This design was run with modified .lib files in place of the original ASAP7 PDK's. Gate delays, capacitances and power were changed (see the excerpt below), so these are not the results of the original ASAP7. The PDK's .lef, .gds and wire RC files are unchanged.

===== config.mk =====
export PLATFORM = asap7
export DESIGN_NAME = mem_arbiter
export DESIGN_NICKNAME = d
export VERILOG_FILES = /design/src/rtl/mem_arbiter_pkg.sv /design/src/rtl/mem_arb_pick.sv /design/src/rtl/mem_arbiter.sv
export SDC_FILE = /design/constraint.sdc
export NUM_CORES = 1
export LEC_CHECK = 0
export BUFFER_PORTS_ARGS = -buffer_cell BUFx2_ASAP7_75t_R
export CAP_MARGIN = 5
export CORE_UTILIZATION = 39
export CORNER = TC
export DETAILED_ROUTE_END_ITERATION = 6
export GPL_TIMING_DRIVEN = 0
export PLACE_DENSITY_LB_ADDON = 0.05
export SETUP_SLACK_MARGIN = 2.0
export SYNTH_ARGS = -nofsm -noshare
export SYNTH_HDL_FRONTEND = slang
export SYNTH_SLANG_ARGS = --single-unit
export TC_NLDM_LIB_FILES = /design/modified/asap7sc7p5t_AO_RVT_TT_nldm_211120.lib /design/modified/asap7sc7p5t_INVBUF_RVT_TT_nldm_220122.lib /design/modified/asap7sc7p5t_OA_RVT_TT_nldm_211120.lib /design/modified/asap7sc7p5t_SIMPLE_RVT_TT_nldm_211120.lib /design/modified/asap7sc7p5t_SEQ_RVT_TT_nldm_220123.lib

===== constraint.sdc =====
# times in ps, capacitances in fF
create_clock -name i_clk -period 440 [get_ports i_clk]
set_input_delay 66 -clock i_clk [delete_from_list [all_inputs] [get_ports i_clk]]
set_output_delay 66 -clock i_clk [all_outputs]
set_load 1 [all_outputs]

===== src/rtl/mem_arbiter_pkg.sv =====
// rtl/mem_arbiter_pkg.sv - shared types and constants for the fetch/data memory arbiter
package mem_arbiter_pkg;

    localparam int ADDR_W = 32;
    localparam int DATA_W = 32;

    typedef logic [ADDR_W-1:0] addr_t;
    typedef logic [DATA_W-1:0] data_t;

    typedef enum logic [1:0] {
        IDLE = 2'd0,
        REQ  = 2'd1,
        WAIT = 2'd2
    } arb_state_t;

    localparam logic OWNER_IF = 1'b0;
    localparam logic OWNER_DM = 1'b1;

endpackage


===== src/rtl/mem_arb_pick.sv =====
// rtl/mem_arb_pick.sv - combinational 2-way grant select; MEM_ARB_RR_EN adds round-robin on conflict
module mem_arb_pick
    import mem_arbiter_pkg::*;
(
    input  logic if_elig_i,
    input  logic dm_elig_i,
`ifdef MEM_ARB_RR_EN
    input  logic last_owner_i,
`endif
    output logic gnt_valid_o,
    output logic gnt_owner_o
);

    logic conflict_owner;

`ifdef MEM_ARB_RR_EN
    assign conflict_owner = (last_owner_i == OWNER_IF) ? OWNER_DM : OWNER_IF;
`else
    assign conflict_owner = OWNER_DM;
`endif

    always_comb begin
        gnt_valid_o = if_elig_i | dm_elig_i;
        gnt_owner_o = OWNER_IF;
        if (if_elig_i && dm_elig_i) begin
            gnt_owner_o = conflict_owner;
        end else if (dm_elig_i) begin
            gnt_owner_o = OWNER_DM;
        end
    end

endmodule


===== src/rtl/mem_arbiter.sv =====
// rtl/mem_arbiter.sv - shares one single-port memory between fetch and data ports, one transaction at a time
// Optional build macro: MEM_ARB_RR_EN (round-robin on conflict instead of fixed data priority).
module mem_arbiter
    import mem_arbiter_pkg::*;
(
    input  logic  i_clk,
    input  logic  i_rstn,
    input  logic  i_if_req,
    input  addr_t i_if_addr,
    output data_t o_if_rdata,
    output logic  o_if_valid,
    input  logic  i_dm_req,
    input  logic  i_dm_wen,
    input  addr_t i_dm_addr,
    input  data_t i_dm_wdata,
    output data_t o_dm_rdata,
    output logic  o_dm_valid,
    output logic  o_mem_req,
    output logic  o_mem_wen,
    output addr_t o_mem_addr,
    output data_t o_mem_wdata,
    input  logic  i_mem_gnt,
    input  logic  i_mem_rvalid,
    input  data_t i_mem_rdata,
    output logic  o_stall
);

    arb_state_t state_q, state_d;
    logic       owner_q, owner_d;
    addr_t      addr_q, addr_d;
    logic       wen_q, wen_d;
    data_t      wdata_q, wdata_d;
    data_t      if_rdata_q, if_rdata_d;
    data_t      dm_rdata_q, dm_rdata_d;
    logic       if_valid_q, if_valid_d;
    logic       dm_valid_q, dm_valid_d;
`ifdef MEM_ARB_RR_EN
    logic       last_q, last_d;
`endif

    logic if_elig, dm_elig;
    logic gnt_valid, gnt_owner;

    // A requester whose completion is pulsing this cycle still has req high; do not reissue it.
    assign if_elig = i_if_req & ~if_valid_q;
    assign dm_elig = i_dm_req & ~dm_valid_q;

    mem_arb_pick u_pick (
        .if_elig_i    (if_elig),
        .dm_elig_i    (dm_elig),
`ifdef MEM_ARB_RR_EN
        .last_owner_i (last_q),
`endif
        .gnt_valid_o  (gnt_valid),
        .gnt_owner_o  (gnt_owner)
    );

    always_ff @(posedge i_clk or negedge i_rstn) begin
        if (!i_rstn) begin
            state_q    <= IDLE;
            owner_q    <= OWNER_IF;
            addr_q     <= '0;
            wen_q      <= 1'b0;
            wdata_q    <= '0;
            if_rdata_q <= '0;
            dm_rdata_q <= '0;
            if_valid_q <= 1'b0;
            dm_valid_q <= 1'b0;
`ifdef MEM_ARB_RR_EN
            last_q     <= OWNER_IF;
`endif
        end else begin
            state_q    <= state_d;
            owner_q    <= owner_d;
            addr_q     <= addr_d;
            wen_q      <= wen_d;
            wdata_q    <= wdata_d;
            if_rdata_q <= if_rdata_d;
            dm_rdata_q <= dm_rdata_d;
            if_valid_q <= if_valid_d;
            dm_valid_q <= dm_valid_d;
`ifdef MEM_ARB_RR_EN
            last_q     <= last_d;
`endif
        end
    end

    always_comb begin
        state_d    = state_q;
        owner_d    = owner_q;
        addr_d     = addr_q;
        wen_d      = wen_q;
        wdata_d    = wdata_q;
        if_rdata_d = if_rdata_q;
        dm_rdata_d = dm_rdata_q;
        if_valid_d = 1'b0;
        dm_valid_d = 1'b0;
`ifdef MEM_ARB_RR_EN
        last_d     = last_q;
`endif
        case (state_q)
            IDLE: begin
                if (gnt_valid) begin
                    state_d = REQ;
                    owner_d = gnt_owner;
`ifdef MEM_ARB_RR_EN
                    last_d  = gnt_owner;
`endif
                    if (gnt_owner == OWNER_DM) begin
                        addr_d  = i_dm_addr;
                        wen_d   = i_dm_wen;
                        wdata_d = i_dm_wdata;
                    end else begin
                        addr_d  = i_if_addr;
                        wen_d   = 1'b0;
                        wdata_d = '0;
                    end
                end
            end
            REQ: begin
                if (i_mem_gnt) begin
                    state_d = WAIT;
                end
            end
            WAIT: begin
                if (i_mem_rvalid) begin
                    state_d = IDLE;
                    // Write acknowledgements carry no data; keep the requester's last read word.
                    if (owner_q == OWNER_DM) begin
                        dm_valid_d = 1'b1;
                        if (!wen_q) begin
                            dm_rdata_d = i_mem_rdata;
                        end
                    end else begin
                        if_valid_d = 1'b1;
                        if_rdata_d = i_mem_rdata;
                    end
                end
            end
            default: begin
                state_d = IDLE;
            end
        endcase
    end

    assign o_mem_req   = (state_q == REQ);
    assign o_mem_wen   = wen_q;
    assign o_mem_addr  = addr_q;
    assign o_mem_wdata = wdata_q;
    assign o_if_rdata  = if_rdata_q;
    assign o_if_valid  = if_valid_q;
    assign o_dm_rdata  = dm_rdata_q;
    assign o_dm_valid  = dm_valid_q;
    assign o_stall     = i_if_req | i_dm_req | (state_q != IDLE);

endmodule

===== asap7_excerpts/config.mk =====
# From asap7/config.mk (excerpt)
# The design's config.mk overrides what is set with ?=.
export DONT_USE_CELLS          = *x1p*_ASAP7* *xp*_ASAP7*
export DONT_USE_CELLS          += SDF* ICG*
export IO_PLACER_H             ?= M4
export IO_PLACER_V             ?= M5
export MIN_ROUTING_LAYER       ?= M2
export MIN_CLK_ROUTING_LAYER   ?= M4
export MAX_ROUTING_LAYER       ?= M7

===== asap7_excerpts/tech.lef =====
# From asap7/lef/asap7_tech_1x_201209.lef (excerpt)
LAYER M2
  TYPE ROUTING ;
  DIRECTION HORIZONTAL ;
  WIDTH 0.018 ;
  PITCH 0.045 0.036 ;
END M2
LAYER M3
  TYPE ROUTING ;
  DIRECTION VERTICAL ;
  PITCH 0.036 ;
  WIDTH 0.018 ;
END M3
LAYER M4
  TYPE ROUTING ;
  DIRECTION HORIZONTAL ;
  PITCH 0.048 ;
  WIDTH 0.024 ;
END M4
LAYER M5
  TYPE ROUTING ;
  DIRECTION VERTICAL ;
  PITCH 0.048 ;
  WIDTH 0.024 ;
END M5
LAYER M6
  TYPE ROUTING ;
  DIRECTION HORIZONTAL ;
  PITCH 0.064 ;
  WIDTH 0.032 ;
END M6
LAYER M7
  TYPE ROUTING ;
  DIRECTION VERTICAL ;
  PITCH 0.064 ;
  WIDTH 0.032 ;
  TYPE ROUTING ;
  DIRECTION VERTICAL ;
END M7
# From asap7/lef/asap7sc7p5t_28_R_1x_220121a.lef (excerpt)
SITE asap7sc7p5t
  CLASS CORE ;
  SIZE 0.054 BY 0.270 ;
END asap7sc7p5t

===== asap7_excerpts/setRC.tcl =====
# From asap7/setRC.tcl (excerpt)
# Resistance in kohm and capacitance in fF, per um of wire. Final timing uses extracted values instead.
set_layer_rc -layer M2 -resistance 4.62311E-02 -capacitance 1.84542E-01
set_layer_rc -layer M3 -resistance 3.63251E-02 -capacitance 1.53955E-01
set_layer_rc -layer M4 -resistance 2.03083E-02 -capacitance 1.89434E-01
set_layer_rc -layer M5 -resistance 1.93005E-02 -capacitance 1.71593E-01
set_layer_rc -layer M6 -resistance 1.18619E-02 -capacitance 1.76146E-01
set_layer_rc -layer M7 -resistance 1.25311E-02 -capacitance 1.47030E-01
set_wire_rc -signal -resistance 3.23151E-02 -capacitance 1.73323E-01
set_wire_rc -clock -resistance 5.13971E-02 -capacitance 1.44549E-01

===== asap7_excerpts/modified/cells.lib =====
/* modified .lib (not the original values) */
/* Excerpt of the modified library that the flow read. Cells: for some kinds of gate, the type with
   the most total area after synthesis of the first run. It also covers part of the worst setup path
   after synthesis of the first run. Some of that path's arcs have their delay table, with only the
   index points near the path's slews and loads. Further tables are examples, with their first few
   index points only. Units and nominal conditions, the same in each file, are given once.
   Everything else is left out. */
/* /design/modified/asap7sc7p5t_AO_RVT_TT_nldm_211120.lib (modified) */
library (asap7sc7p5t_AO_RVT_TT_nldm_211120) {
  delay_model : table_lookup;
  capacitive_load_unit (1,ff);
  leakage_power_unit : "1pW";
  time_unit : "1ps";
  voltage_unit : "1V";
  nom_voltage : 0.7;
  lu_table_template (delay_template_7x7_x1) {
    variable_1 : input_net_transition;
    variable_2 : total_output_net_capacitance;
  }
  power_lut_template (power_template_7x7_x1) {
    variable_1 : input_transition_time;
    variable_2 : total_output_net_capacitance;
  }
  cell (AO21x1_ASAP7_75t_R) {
    area : 0.08748;
    leakage_power () {
      value : 115.266;
    }
    pin (Y) {
      direction : output;
      function : "(A1 * A2) + (B)";
      timing () {
        related_pin : "A1";
        timing_sense : positive_unate;
        timing_type : combinational;
        cell_rise (delay_template_7x7_x1) {
          index_1 ("5, 10, 20");
          index_2 ("0.72, 1.44, 2.88");
          values ( \
            "11.6117, 13.8907, 18.032", \
            "12.3832, 14.6612, 18.7987", \
            "13.8005, 16.0809, 20.2268" \
          );
        }
      }
      internal_power () {
        related_pin : "B";
        when : "(!A1 * !A2)";
        rise_power (power_template_7x7_x1) {
          index_1 ("5, 10");
          index_2 ("0.72, 1.44, 2.88");
          values ( \
            "0.102083, 0.106177, 0.109529", \
            "0.0978811, 0.101744, 0.10522" \
          );
        }
      }
    }
    pin (A1) {
      direction : input;
      capacitance : 0.417019;
    }
    pin (A2) {
      direction : input;
      capacitance : 0.427515;
    }
    pin (B) {
      direction : input;
      capacitance : 0.428053;
    }
  }
}
/* /design/modified/asap7sc7p5t_INVBUF_RVT_TT_nldm_220122.lib (modified) */
library (asap7sc7p5t_INVBUF_RVT_TT_nldm_211120) {
  lu_table_template (delay_template_7x7_x1) {
    variable_1 : input_net_transition;
    variable_2 : total_output_net_capacitance;
  }
  power_lut_template (power_template_7x7_x1) {
    variable_1 : input_transition_time;
    variable_2 : total_output_net_capacitance;
  }
  cell (BUFx2_ASAP7_75t_R) {
    area : 0.0729;
    leakage_power () {
      value : 237.381;
    }
    pin (Y) {
      direction : output;
      function : "A";
      timing () {
        related_pin : "A";
        timing_sense : positive_unate;
        timing_type : combinational;
        cell_fall (delay_template_7x7_x1) {
          index_1 ("5, 10, 20, 40");
          index_2 ("1.44, 2.88, 5.76, 11.52");
          values ( \
            "10.5273, 12.2651, 15.2649, 20.7815", \
            "11.488, 13.2381, 16.2382, 21.7551", \
            "13.5856, 15.2869, 18.2488, 23.8238", \
            "17.2546, 19.0503, 22.0622, 27.6013" \
          );
        }
      }
      internal_power () {
        related_pin : "A";
        rise_power (power_template_7x7_x1) {
          index_1 ("5, 10, 20");
          index_2 ("1.44, 2.88");
          values ( \
            "0.304138, 0.318682", \
            "0.297759, 0.311096", \
            "0.284482, 0.292995" \
          );
        }
      }
    }
    pin (A) {
      direction : input;
      capacitance : 0.475508;
    }
  }
  cell (INVx1_ASAP7_75t_R) {
    area : 0.04374;
    leakage_power () {
      value : 91.5743;
    }
    pin (Y) {
      direction : output;
      function : "!A";
      timing () {
        related_pin : "A";
        timing_sense : negative_unate;
        timing_type : combinational;
        cell_rise (delay_template_7x7_x1) {
          index_1 ("5, 10");
          index_2 ("0.72, 1.44");
          values ( \
            "5.11129, 7.28253", \
            "6.43753, 8.59577" \
          );
        }
      }
    }
    pin (A) {
      direction : input;
      capacitance : 0.464946;
    }
  }
}
/* /design/modified/asap7sc7p5t_OA_RVT_TT_nldm_211120.lib (modified) */
library (asap7sc7p5t_OA_RVT_TT_nldm_211120) {
  lu_table_template (delay_template_7x7_x1) {
    variable_1 : input_net_transition;
    variable_2 : total_output_net_capacitance;
  }
  cell (OA21x2_ASAP7_75t_R) {
    area : 0.10206;
    leakage_power () {
      value : 266.733;
    }
    pin (Y) {
      direction : output;
      function : "(A1 * B) + (A2 * B)";
      timing () {
        related_pin : "A1";
        timing_sense : positive_unate;
        timing_type : combinational;
        cell_rise (delay_template_7x7_x1) {
          index_1 ("5, 10, 20");
          index_2 ("1.44, 2.88, 5.76");
          values ( \
            "20.6142, 24.2184, 30.4742", \
            "22.1006, 25.7024, 31.9504", \
            "25.3357, 28.8829, 35.1418" \
          );
        }
      }
    }
    pin (A1) {
      direction : input;
      capacitance : 0.382732;
    }
    pin (A2) {
      direction : input;
      capacitance : 0.403575;
    }
    pin (B) {
      direction : input;
      capacitance : 0.395131;
    }
  }
}
/* /design/modified/asap7sc7p5t_SIMPLE_RVT_TT_nldm_211120.lib (modified) */
library (asap7sc7p5t_SIMPLE_RVT_TT_nldm_211120) {
  lu_table_template (delay_template_7x7_x1) {
    variable_1 : input_net_transition;
    variable_2 : total_output_net_capacitance;
  }
  cell (AND4x1_ASAP7_75t_R) {
    area : 0.10206;
    leakage_power () {
      value : 142.798;
    }
    pin (Y) {
      direction : output;
      function : "(A * B * C * D)";
      timing () {
        related_pin : "A";
        timing_sense : positive_unate;
        timing_type : combinational;
        cell_rise (delay_template_7x7_x1) {
          index_1 ("5, 10");
          index_2 ("0.72, 1.44");
          values ( \
            "14.7931, 17.1101", \
            "15.4271, 17.764" \
          );
        }
      }
    }
    pin (A) {
      direction : input;
      capacitance : 0.493535;
    }
    pin (B) {
      direction : input;
      capacitance : 0.458592;
    }
    pin (C) {
      direction : input;
      capacitance : 0.455922;
    }
    pin (D) {
      direction : input;
      capacitance : 0.471257;
    }
  }
  cell (NAND2x1_ASAP7_75t_R) {
    area : 0.08748;
    leakage_power () {
      value : 163.312;
    }
    pin (Y) {
      direction : output;
      function : "(!A) + (!B)";
      timing () {
        related_pin : "A";
        timing_sense : negative_unate;
        timing_type : combinational;
        cell_rise (delay_template_7x7_x1) {
          index_1 ("5, 10, 20");
          index_2 ("0.72, 1.44, 2.88");
          values ( \
            "8.82053, 11.3401, 16.2544", \
            "10.2786, 12.8809, 17.7788", \
            "13.3881, 15.9413, 20.8999" \
          );
        }
      }
    }
    pin (A) {
      direction : input;
      capacitance : 0.802048;
    }
    pin (B) {
      direction : input;
      capacitance : 0.802168;
    }
  }
  cell (NOR2x1_ASAP7_75t_R) {
    area : 0.08748;
    leakage_power () {
      value : 98.4754;
    }
    pin (Y) {
      direction : output;
      function : "(!A * !B)";
      timing () {
        related_pin : "A";
        timing_sense : negative_unate;
        timing_type : combinational;
        cell_rise (delay_template_7x7_x1) {
          index_1 ("5, 10, 20");
          index_2 ("0.72, 1.44, 2.88");
          values ( \
            "6.17244, 8.03836, 11.7142", \
            "7.17242, 9.05307, 12.7481", \
            "8.76012, 10.8528, 14.5676" \
          );
        }
      }
    }
    pin (A) {
      direction : input;
      capacitance : 0.86117;
    }
    pin (B) {
      direction : input;
      capacitance : 0.874775;
    }
  }
  cell (OR3x1_ASAP7_75t_R) {
    area : 0.08748;
    pin (Y) {
      direction : output;
      function : "(A) + (B) + (C)";
      timing () {
        related_pin : "B";
        timing_sense : positive_unate;
        timing_type : combinational;
        cell_fall (delay_template_7x7_x1) {
          index_1 ("10, 20, 40");
          index_2 ("0.72, 1.44");
          values ( \
            "30.8562, 34.7287", \
            "33.4434, 37.3175", \
            "38.2821, 42.2034" \
          );
        }
      }
    }
    pin (A) {
      direction : input;
      capacitance : 0.455462;
    }
    pin (B) {
      direction : input;
      capacitance : 0.425858;
    }
    pin (C) {
      direction : input;
      capacitance : 0.426078;
    }
  }
  cell (OR5x1_ASAP7_75t_R) {
    area : 0.11664;
    leakage_power () {
      value : 76.0539;
    }
    pin (Y) {
      direction : output;
      function : "(A) + (B) + (C) + (D) + (E)";
    }
    pin (A) {
      direction : input;
      capacitance : 0.397829;
    }
    pin (B) {
      direction : input;
      capacitance : 0.361644;
    }
    pin (C) {
      direction : input;
      capacitance : 0.360365;
    }
    pin (D) {
      direction : input;
      capacitance : 0.36085;
    }
    pin (E) {
      direction : input;
      capacitance : 0.389577;
    }
  }
  cell (TIEHIx1_ASAP7_75t_R) {
    area : 0.04374;
    leakage_power () {
      value : 1.45554;
    }
    pin (H) {
      direction : output;
      function : "1";
    }
  }
}
/* /design/modified/asap7sc7p5t_SEQ_RVT_TT_nldm_220123.lib (modified) */
library (asap7sc7p5t_SEQ_RVT_TT_nldm_220123) {
  lu_table_template (delay_template_7x7) {
    variable_1 : input_net_transition;
    variable_2 : total_output_net_capacitance;
  }
  power_lut_template (passive_power_template_7x1) {
    variable_1 : input_transition_time;
  }
  cell (DFFASRHQNx1_ASAP7_75t_R) {
    area : 0.37908;
    leakage_power () {
      value : 519.399;
    }
    pin (QN) {
      direction : output;
      function : "IQN";
      timing () {
        related_pin : "CLK";
        timing_sense : non_unate;
        timing_type : rising_edge;
        cell_rise (delay_template_7x7) {
          index_1 ("5, 10, 20");
          index_2 ("0.72, 1.44");
          values ( \
            "51.7989, 57.0373", \
            "53.5408, 58.7776", \
            "56.9298, 62.184" \
          );
        }
      }
    }
    pin (CLK) {
      direction : input;
      capacitance : 0.45827;
      internal_power () {
        when : "(!D * !RESETN * !SETN * !QN)";
        rise_power (passive_power_template_7x1) {
          index_1 ("5, 10, 20");
          values ( \
            "0.248323, 0.24562, 0.241082" \
          );
        }
      }
    }
    pin (D) {
      direction : input;
      capacitance : 0.556062;
    }
    pin (RESETN) {
      direction : input;
      capacitance : 0.732392;
    }
    pin (SETN) {
      direction : input;
      capacitance : 1.06866;
    }
    ff (IQN,IQNN) {
      clear : "!SETN";
      clocked_on : "CLK";
      next_state : "!D";
      preset : "!RESETN";
    }
  }
}

The following results are with the modified .lib, not the original.
## Yosys cells after proc, flatten, opt, wreduce, memory -nomap -nowiden

Cells that the tools add are included.

- Bits in registers: 134
- Input port bits: 135
- Output and inout bits: 133
- Logic and storage cells: 45

- Equal/unequal tests: 5
- Muxes and demuxes: 15
- Bitwise gates (word level): 9
- Reductions and logical operators: 7

Operator list:

| kind | count |
|---|---|
| $mux W32 | 2 |
| $mux W1 | 9 |
| $mux W2 | 3 |
| $pmux W2 S3 | 1 |
| $reduce_and A3 Y1 | 2 |
| $ne A2 B2 Y1 const B | 2 |
| $not A1 Y1 | 4 |
| $reduce_and A4 Y1 | 1 |
| $or A1 B1 Y1 | 3 |
| $and A1 B1 Y1 | 2 |
| $eq A2 B1 Y1 const B | 1 |
| $eq A2 B2 Y1 const B | 1 |
| $logic_not A2 Y1 | 1 |
| $ne A2 B1 Y1 const B | 1 |
| $reduce_and A2 Y1 | 1 |
| $reduce_bool A2 Y1 | 1 |
| $logic_and A1 B1 Y1 | 1 |

## Depth between registers and ports, before layout

Gate-level depths: netlist of the first run.

- Depth in word-level cells: 5
- Gate-level depth with buffers: 7
- Gate-level depth less buffers: 3

## Hierarchy

From an unflattened synthesis of the first run, not the netlist that was laid out.

- Cell total of the unflattened synthesis: 766
- Area total of the unflattened synthesis: 99.290 um2

Modules (own cells, without submodules):

| module | instances | cells an instance | area each (um2) | seq. area each (um2) |
|---|---|---|---|---|
| mem_arbiter | 1 | 763 | 99.042 | 50.797 |
| mem_arb_pick | 1 | 3 | 0.248 | 0.000 |

## Worst setup path before layout of the first run

No wires, ideal clock.

- Path type: input-to-output
- Start point: input i_dm_req
- End point: output o_stall
- Arrival time: 126.6 ps
- Data required time: 374.0 ps
- Setup slack: 247.4 ps
- Stages on the path: 3
- Buffers on the path: 2
- Cell sequence: BUFx2 > BUFx2 > OR3x1

- Longest elaborated chain between the ends: 2

Ends and longest elaborated chain:

| what | RTL line | source |
|---|---|---|
| from (decl) | mem_arbiter.sv:12 | `input logic i_dm_req,` |
| $or A1 B1 Y1 (2 in series) | mem_arbiter.sv:154 | `assign o_stall = i_if_req \| i_dm_req \| (state_q != IDLE);` |
| to (decl) | mem_arbiter.sv:25 | `output logic o_stall` |

No other way between the ends.

## Worst setup path in the final report of the first run

- Start point: register state_q[1]
- End point: output o_stall

- Longest elaborated chain between the ends: 2

Ends and longest elaborated chain:

| what | RTL line | source |
|---|---|---|
| from (decl) | mem_arbiter.sv:28 | `arb_state_t state_q, state_d;` |
| from (signal assigned) | mem_arbiter.sv:73 | `state_q <= state_d;` |
| $reduce_bool A2 Y1 | mem_arbiter.sv:154 |  |
| $or A1 B1 Y1 | mem_arbiter.sv:154 |  |

No other way between the ends.

## Cells and area after synthesis of the first run, for the excerpt's cell types

Cells by type:

| library cell | count | area (um2) |
|---|---|---|
| DFFASRHQNx1 | 134 | 50.797 |
| BUFx2 | 187 | 13.632 |
| AO21x1 | 129 | 11.285 |
| AND4x1 | 64 | 6.532 |
| INVx1 | 137 | 5.992 |
| OA21x2 | 32 | 3.266 |
| NAND2x1 | 2 | 0.175 |
| OR5x1 | 1 | 0.117 |
| NOR2x1 | 1 | 0.087 |
| OR3x1 | 1 | 0.087 |
| TIEHIx1 | 1 | 0.044 |
| other types (9) | 78 | 7.932 |
| total | 767 | 99.946 |

## Worst setup path after synthesis of the first run, arc by arc

No wires, ideal clock.

- Path type: input-to-output
- Arrival at the input port: 66.0 ps

Arc by arc:

| library cell | pins | transitions | input transition (ps) | load capacitance (fF) | cell delay (ps) | output arrival (ps) |
|---|---|---|---|---|---|---|
| BUFx2 | A->Y | fall->fall | 0.0 | 4.41 | 12.9 | 78.9 |
| BUFx2 | A->Y | fall->fall | 11.0 | 4.46 | 15.1 | 94.0 |
| OR3x1 | B->Y | fall->fall | 11.1 | 1.00 | 32.6 | 126.6 |

- Arrival time: 126.6 ps
- Data required time: 374.0 ps
- Setup slack: 247.4 ps

The following results are with the modified .lib, not the original.
==> results of run 1 <==
==> registers in the layout (all words and copies together) (netlist names) <==
signal,count
o_mem_addr,32
o_mem_wdata,32
owner_q,1
o_if_rdata,32
o_if_valid,1
o_dm_rdata,32
o_mem_wen,1
o_dm_valid,1
state_q,2
==> metrics by stage <==
step	utilization, %	total power, W	hold slack [ps]	worst slack (ps)	cell area [µm²]
floorplan	-	0.00148	44.6	247	106
CTS	54.3	0.00235	20.5	187	136
finish	54.3	0.00233	20.1	187	136
detailed placement	51.9	0.00189	65.9	230	130
global placement	51.5	0.00188	65.8	229	129
global route	54.3	0.00242	19.6	178	136
==> cell type report <==
class | count | area, µm² | area share [%]
Sequential cell | 134 | 50.8 | 37.5
Multi-Input combinational cell | 306 | 29.3 | 21.6
Timing Repair Buffer | 269 | 20.4 | 15.0
Buffer | 188 | 13.7 | 10.1
Inverter | 138 | 6.05 | 4.46
Tie cell | 134 | 5.86 | 4.32
Tap cell | 116 | 3.38 | 2.49
Clock buffer | 17 | 3.37 | 2.48
Clock inverter | 14 | 2.71 | 2.00
==> placed cells by master, fill, tap and decap left out, types with 2 or more instances in the layout <==
master        count
BUFx2           453
INVx1           138
DFFASRHQNx1     134
TIEHIx1         134
AO21x1          129
AND4x1           64
AND3x1           34
AO32x1           33
OA21x2           32
BUFx10           16
AND2x2            5
CKINVDCx6p67      4
INVx5             3
BUFx16f           3
NAND2x1           2
INVx3             2
CKINVDCx8         2
INVx4             2
==> power breakdown <==
group | internal (W) | total (W) | switching (W)
combinational | 0.000864 | 0.00129 | 0.000424
sequential | 0.000546 | 0.000586 | 0.0000399
clock | 0.000302 | 0.000459 | 0.000157
total | 0.00171 | 0.00233 | 0.000621
==> path summary, 6_finish.rpt <==
path | startpoint | to | slack (ps)
worst max-delay path | state_q[1]$_DFFE_PN0P_ | o_stall | 187
worst min-delay path | i_rstn | o_if_rdata[6]$_DFFE_PN0P_ | 20
worst max register to register | o_mem_wen$_DFFE_PN0P_ | o_dm_rdata[21]$_DFFE_PN0P_ | 239
worst min register to register | o_mem_wdata[1]$_DFFE_PN0P_ | o_mem_wdata[1]$_DFFE_PN0P_ | 66
max in group asynchronous | i_rstn | o_if_rdata[24]$_DFFE_PN0P_ | 313
min in group i_clk | i_dm_wdata[13] | o_mem_wdata[13]$_DFFE_PN0P_ | 40
==> per-layer routing <==
metal  wire, µm  up-vias  GRT usage, %
M1            -     3126             -
M2          950     4217          20.5
M3         1120      497          17.5
M4          295      153          4.98
M5          141        0          3.36
M6            0        0             0
M7            0        -             0
==> cell families (layout without fill, tap and decap cells) <==
kind of cell | Yosys count | in the layout | share of synthesized area [%]
AO/OA/AOI/OAI | 197 | 197 | 18.8
buffers and inverters | 326 | 626 | 19.8
flip-flops | 134 | 134 | 50.8
other | 1 | 134 | 0.0438
AND/OR/NAND/NOR | 109 | 109 | 10.5
==> impl_metrics.tcl, run 1 <==
set metrics [dict create \
    htree_levels 4 \
    fin_cells 1316 \
    yosys.area.top_type_share_pct 50.8 \
    synthTopCellsByArea "DFFASRHQNx1 51%, BUFx2 14%, AO21x1 11%" \
    synth-async-reset-ratio_pct 100 \
    grt_first_pass_wirelength_um 3840 \
    start_kind "flop" \
    clk_transition_reported_paths_ps 9 \
    die_x_um 18.0 \
    place_inst 1285 \
    synth_common_cells "187 x BUFx2, 137 x INVx1, 134 x DFFASRHQNx1, 129 x AO21x1, 64 x AND4x1" \
    wl_per_cell_um 1.90 \
    postCtsHoldBufs 0 \
    diodes 0 \
    viasPerCell 6.07 \
    cp_top_family "flip-flops" \
    detail-route-antenna-nets 0 \
    ctsLongestPathBuffers 2 \
    ios 268 \
    critical_path_class "flop to output port" \
    final_nets 1323 \
    synth_area_leader_cell "DFFASRHQNx1" \
    cts.sinks 134 \
    tightestPinTransition_ps 77.6 \
    synthToLayoutAreaGrowth_pct 35.7 \
    numCtsBuffers 17 \
    hold_violations 0 \
    fin_tns_setup_ps 0 \
    core_um2 249 \
    drt_iter0_markers 158 \
    die_h_um 18.0 \
    netlist_instances 767 \
    yosys_warnings 1 \
    post-cts-setup-buffers 0 \
    status "completed" \
    path_depth 4 \
    min_path_type "input port to asynchronous set/reset pin" \
    ir_drop_uv 5280 \
    crit_path_top_delay_cell "DFFASRHQNx1" \
    cp_num_buf_inv 2 \
    drv_cap 0 \
    fillCellCount 1468 \
    p_leak_nw 152 \
    period_share_pct 57.5 \
    cts_tree "built" \
    dr.pass1.iters 3 \
    cts-root-buf "BUFx4" \
    yosysUniqueCellTypes 20 \
    required_ps 374 \
    start_util_pct 40.1 \
    synth.most_common_cell "BUFx2" \
    p_per_area_mw_per_mm2 17200 \
    rsz0062_at_grt "false" \
    end_kind "output port" \
    cp_slowest_stage_delay_ps 70 \
    grt_max_degree 45 \
    slew_violations 0 \
    dieArea_um2 324 \
    row_count 58 \
    vias 7993 \
    clk_latency_ps 43 \
    grt_pass1_vias 7559 \
    fmaxAchievable_mhz 3950 \
    arrival_ps 187 \
    min_period_ps 253 \
    cp_max_fo 6 \
    worst_r2r_path_depth 5 \
    postSynthAreaPerCell_um2 0.130 \
    finClkSkew_ps 2.70 \
    ys_seq_elements 134 \
    drcViolationCount 0 \
    dp_hpwl_um 1950 \
    gp_congestion 0.543 \
    worstPathCellList "AND2x2 -> INVx1 -> OR3x1 -> BUFx2" \
    cts_resized 0 \
    drive_above_1_share_pct 43.8 \
    track_usage_pct 9.34 \
    slew_headroom_pct 75.8 \
    portBuffers 266 \
    overflow 0 \
    setup_viol 0 \
    wl_um 2500 \
    synth_seq_area_share_pct 50.8 \
    syn_area_um2 99.9 \
    ys.flop_type "DFFASRHQNx1" \
]
Note: power is estimated with default switching activity, not from simulation.
==> run 2, diff against run 1 <==
Settings changed: ABC_AREA set to 1.
Clock period 440 ps to 260 ps, I/O delays scaled along.
The following results are with the modified .lib, not the original.
==> run 2 against run 1 <==
Compared with the run above:
- utilization rose by 0.88 points
- largest cell class unchanged
- via count down 1.9%
- sequential power rose by 79%
- flip-flop and latch count did not move
- count of clock-buffer cells in the layout stayed put
- critical endpoint unchanged
==> impl_metrics.tcl, run 2 <==
set metrics [dict create \
    dp_hpwl_um 1900 \
    dr.pass1.iters 2 \
    row_count 58 \
    dieArea_um2 323 \
    critical_path_class "flop to output port" \
    slew_headroom_pct 79.6 \
    grt_first_pass_wirelength_um 3850 \
    die_h_um 18.0 \
    status "completed" \
    finClkSkew_ps 2.42 \
    drt_iter0_markers 79 \
    placed_area_um2 129 \
    rsz0062_at_grt "false" \
    fin_tns_setup_ps 0 \
    netlist_instances 721 \
    postSynthAreaPerCell_um2 0.138 \
    ys.flop_type "DFFASRHQNx1" \
    grt_max_degree 49 \
    end_kind "output port" \
    drive_above_1_share_pct 33.3 \
    clk_transition_reported_paths_ps 11 \
    p_leak_nw 142 \
    setup_viol 0 \
    hold_violations 0 \
    synth_area_leader_cell "DFFASRHQNx1" \
    vias 7838 \
    worst_r2r_path_depth 6 \
    r2r_setup_slack_ps 64 \
    synth_seq_area_share_pct 51.1 \
    cp_max_fo 4 \
    worstHoldStart "i_mem_rdata[18]" \
    ctsLongestPathBuffers 2 \
    die_x_um 18.0 \
    cts_resized 0 \
    ios 268 \
    viasPerCell 5.98 \
    p_per_area_mw_per_mm2 26400 \
    place_inst 1240 \
    synth.most_common_cell "INVx1" \
    diodes 0 \
    hold_end "o_if_rdata[18]$_DFFE_PN0P_" \
    layout_commonest_cell "BUFx2" \
    cts-root-buf "BUFx4" \
    gp_congestion 0.540 \
    finalPower_w 0.00364 \
    track_usage_pct 9.44 \
    holdWs_ps 2.31 \
    wl_per_cell_um 1.88 \
    min_period_ps 216 \
    min_path_type "input port to flop" \
    synthToLayoutAreaGrowth_pct 38.6 \
    whs_path_depth 3 \
    syn_area_um2 99.4 \
    final_nets 1318 \
    yosysUniqueCellTypes 16 \
    slew_violations 0 \
    r2r_start "o_dm_valid$_DFF_PN0_" \
    final_area_um2 138 \
    yosys.area.top_type_share_pct 51.1 \
    numCtsBuffers 17 \
    clk_latency_ps 42 \
    synth_common_cells "195 x INVx1, 134 x DFFASRHQNx1, 131 x AOI21x1, 99 x NOR2x1, 35 x AND3x1" \
    grt_pass1_vias 7508 \
    synth-async-reset-ratio_pct 100 \
    portBuffers 267 \
    htree_levels 4 \
    fillCellCount 1517 \
    ir_drop_uv 8370 \
    cts.sinks 134 \
    detail-route-antenna-nets 0 \
    fin_cells 1311 \
    fmaxAchievable_mhz 4630 \
    required_ps 221 \
    start_kind "flop" \
    core_um2 249 \
    drcViolationCount 0 \
    synthTopCellsByArea "DFFASRHQNx1 51%, AOI21x1 15%, NOR2x1 8.7%" \
    start_util_pct 39.8 \
    overflow 0 \
    ys_seq_elements 134 \
    drv_cap 0 \
    layout_common_cells "335 x BUFx2, 195 x INVx1, 134 x DFFASRHQNx1, 134 x TIEHIx1, 131 x AOI21x1" \
    period_share_pct 83.0 \
    yosys_warnings 1 \
    timing.rr.end "owner_q$_DFFE_PN0P_" \
    arrival_ps 177 \
    post-cts-setup-buffers 0 \
    cts_tree "built" \
    wl_um 2460 \
    tightestPinTransition_ps 65.2 \
]
[run 2: cell count changes after synthesis, moves of 2 or more]
cell     delta
BUFx6f      +2
AOI21x1   +131
AOI22x1    +34
AO21x1    -129
BUFx3      +13
INVx2       +9
NOR2x1     +98
AND2x2      -5
AO32x1     -33
INVx1      +58
BUFx4f      +2
BUFx2     -159
OA21x2     -32
AND4x1     -32
[run 2: routing by layer]
metal | routed length (µm) | part of all wire, % | GRT usage, %
M2 | 931 | 38 | 21.4
M3 | 1130 | 46 | 17.7
M4 | 247 | 10 | 3.63
M5 | 159 | 6.5 | 4.07
M6 | 0 | 0 | 0
M7 | 0 | 0 | 0
[run 2: worst max path at each step]
| stage | to | slack [ps] | startpoint | cells past startpoint |
|---|---|---|---|---|
| after floorplan | o_mem_wdata[10]$_DFFE_PN0P_ | 87 | o_dm_valid$_DFF_PN0_ | 6 |
| after global placement | owner_q$_DFFE_PN0P_ | 63 | o_dm_valid$_DFF_PN0_ | 6 |
| after detailed placement | o_mem_wdata[18]$_DFFE_PN0P_ | 63 | o_dm_valid$_DFF_PN0_ | 6 |
| after CTS | o_stall | 42 | state_q[0]$_DFFE_PN0P_ | 3 |
| after global routing | o_stall | 35 | state_q[0]$_DFFE_PN0P_ | 3 |
| final | o_stall | 44 | state_q[0]$_DFFE_PN0P_ | 3 |
[run 2: where the power goes]
group	switching (W)	leakage (nW)	internal, W
Combinational	0.000862	87.0	0.000948
Clock	0.000264	12.1	0.000511
Sequential	0.0000700	42.9	0.000983
[run 2: final cells by class]
cell class / instances / area (µm²) / area share, %
Sequential cell: 134 / 50.8 / 36.9
Timing Repair Buffer: 310 / 23.3 / 16.9
Tap cell: 116 / 3.38 / 2.46
Clock inverter: 14 / 2.48 / 1.80
Clock buffer: 17 / 3.37 / 2.44
Tie cell: 134 / 5.86 / 4.25
Inverter: 205 / 9.11 / 6.61
Multi-Input combinational cell: 335 / 35.6 / 25.9
Buffer: 46 / 3.79 / 2.75
[run 2: timing repair]
item	CTS	global route
endpoints found under the setup margin	0	0
hold endpoints to repair	44	9
hold buffers	31	9
[run 2: stage by stage]
step / worst slack, ps / util, %
2_1_floorplan: 86.8 / -
3_3_place_gp: 63.1 / 51.3
3_5_place_dp: 63.4 / 51.7
4_1_cts: 41.6 / 55.0
5_1_grt: 35.2 / 55.2
6_report: 44.2 / 55.2
[run 2: worst max-delay path: stages (launching register included)]
cell,delay (ps)
DFFASRHQNx1,69
NAND2x1,20
OR3x1,32
BUFx2,12
[run 2: cell families (layout without fill, tap and decap cells)]
kind of cell,after synthesis,count (layout),share of synthesized area (%)
buffers and inverters,251,592,13.0
AOI/OAI and AO/OA,165,165,20.4
other,1,134,0.0440
DFF,134,134,51.1
and+or+nand+nor,170,170,15.5
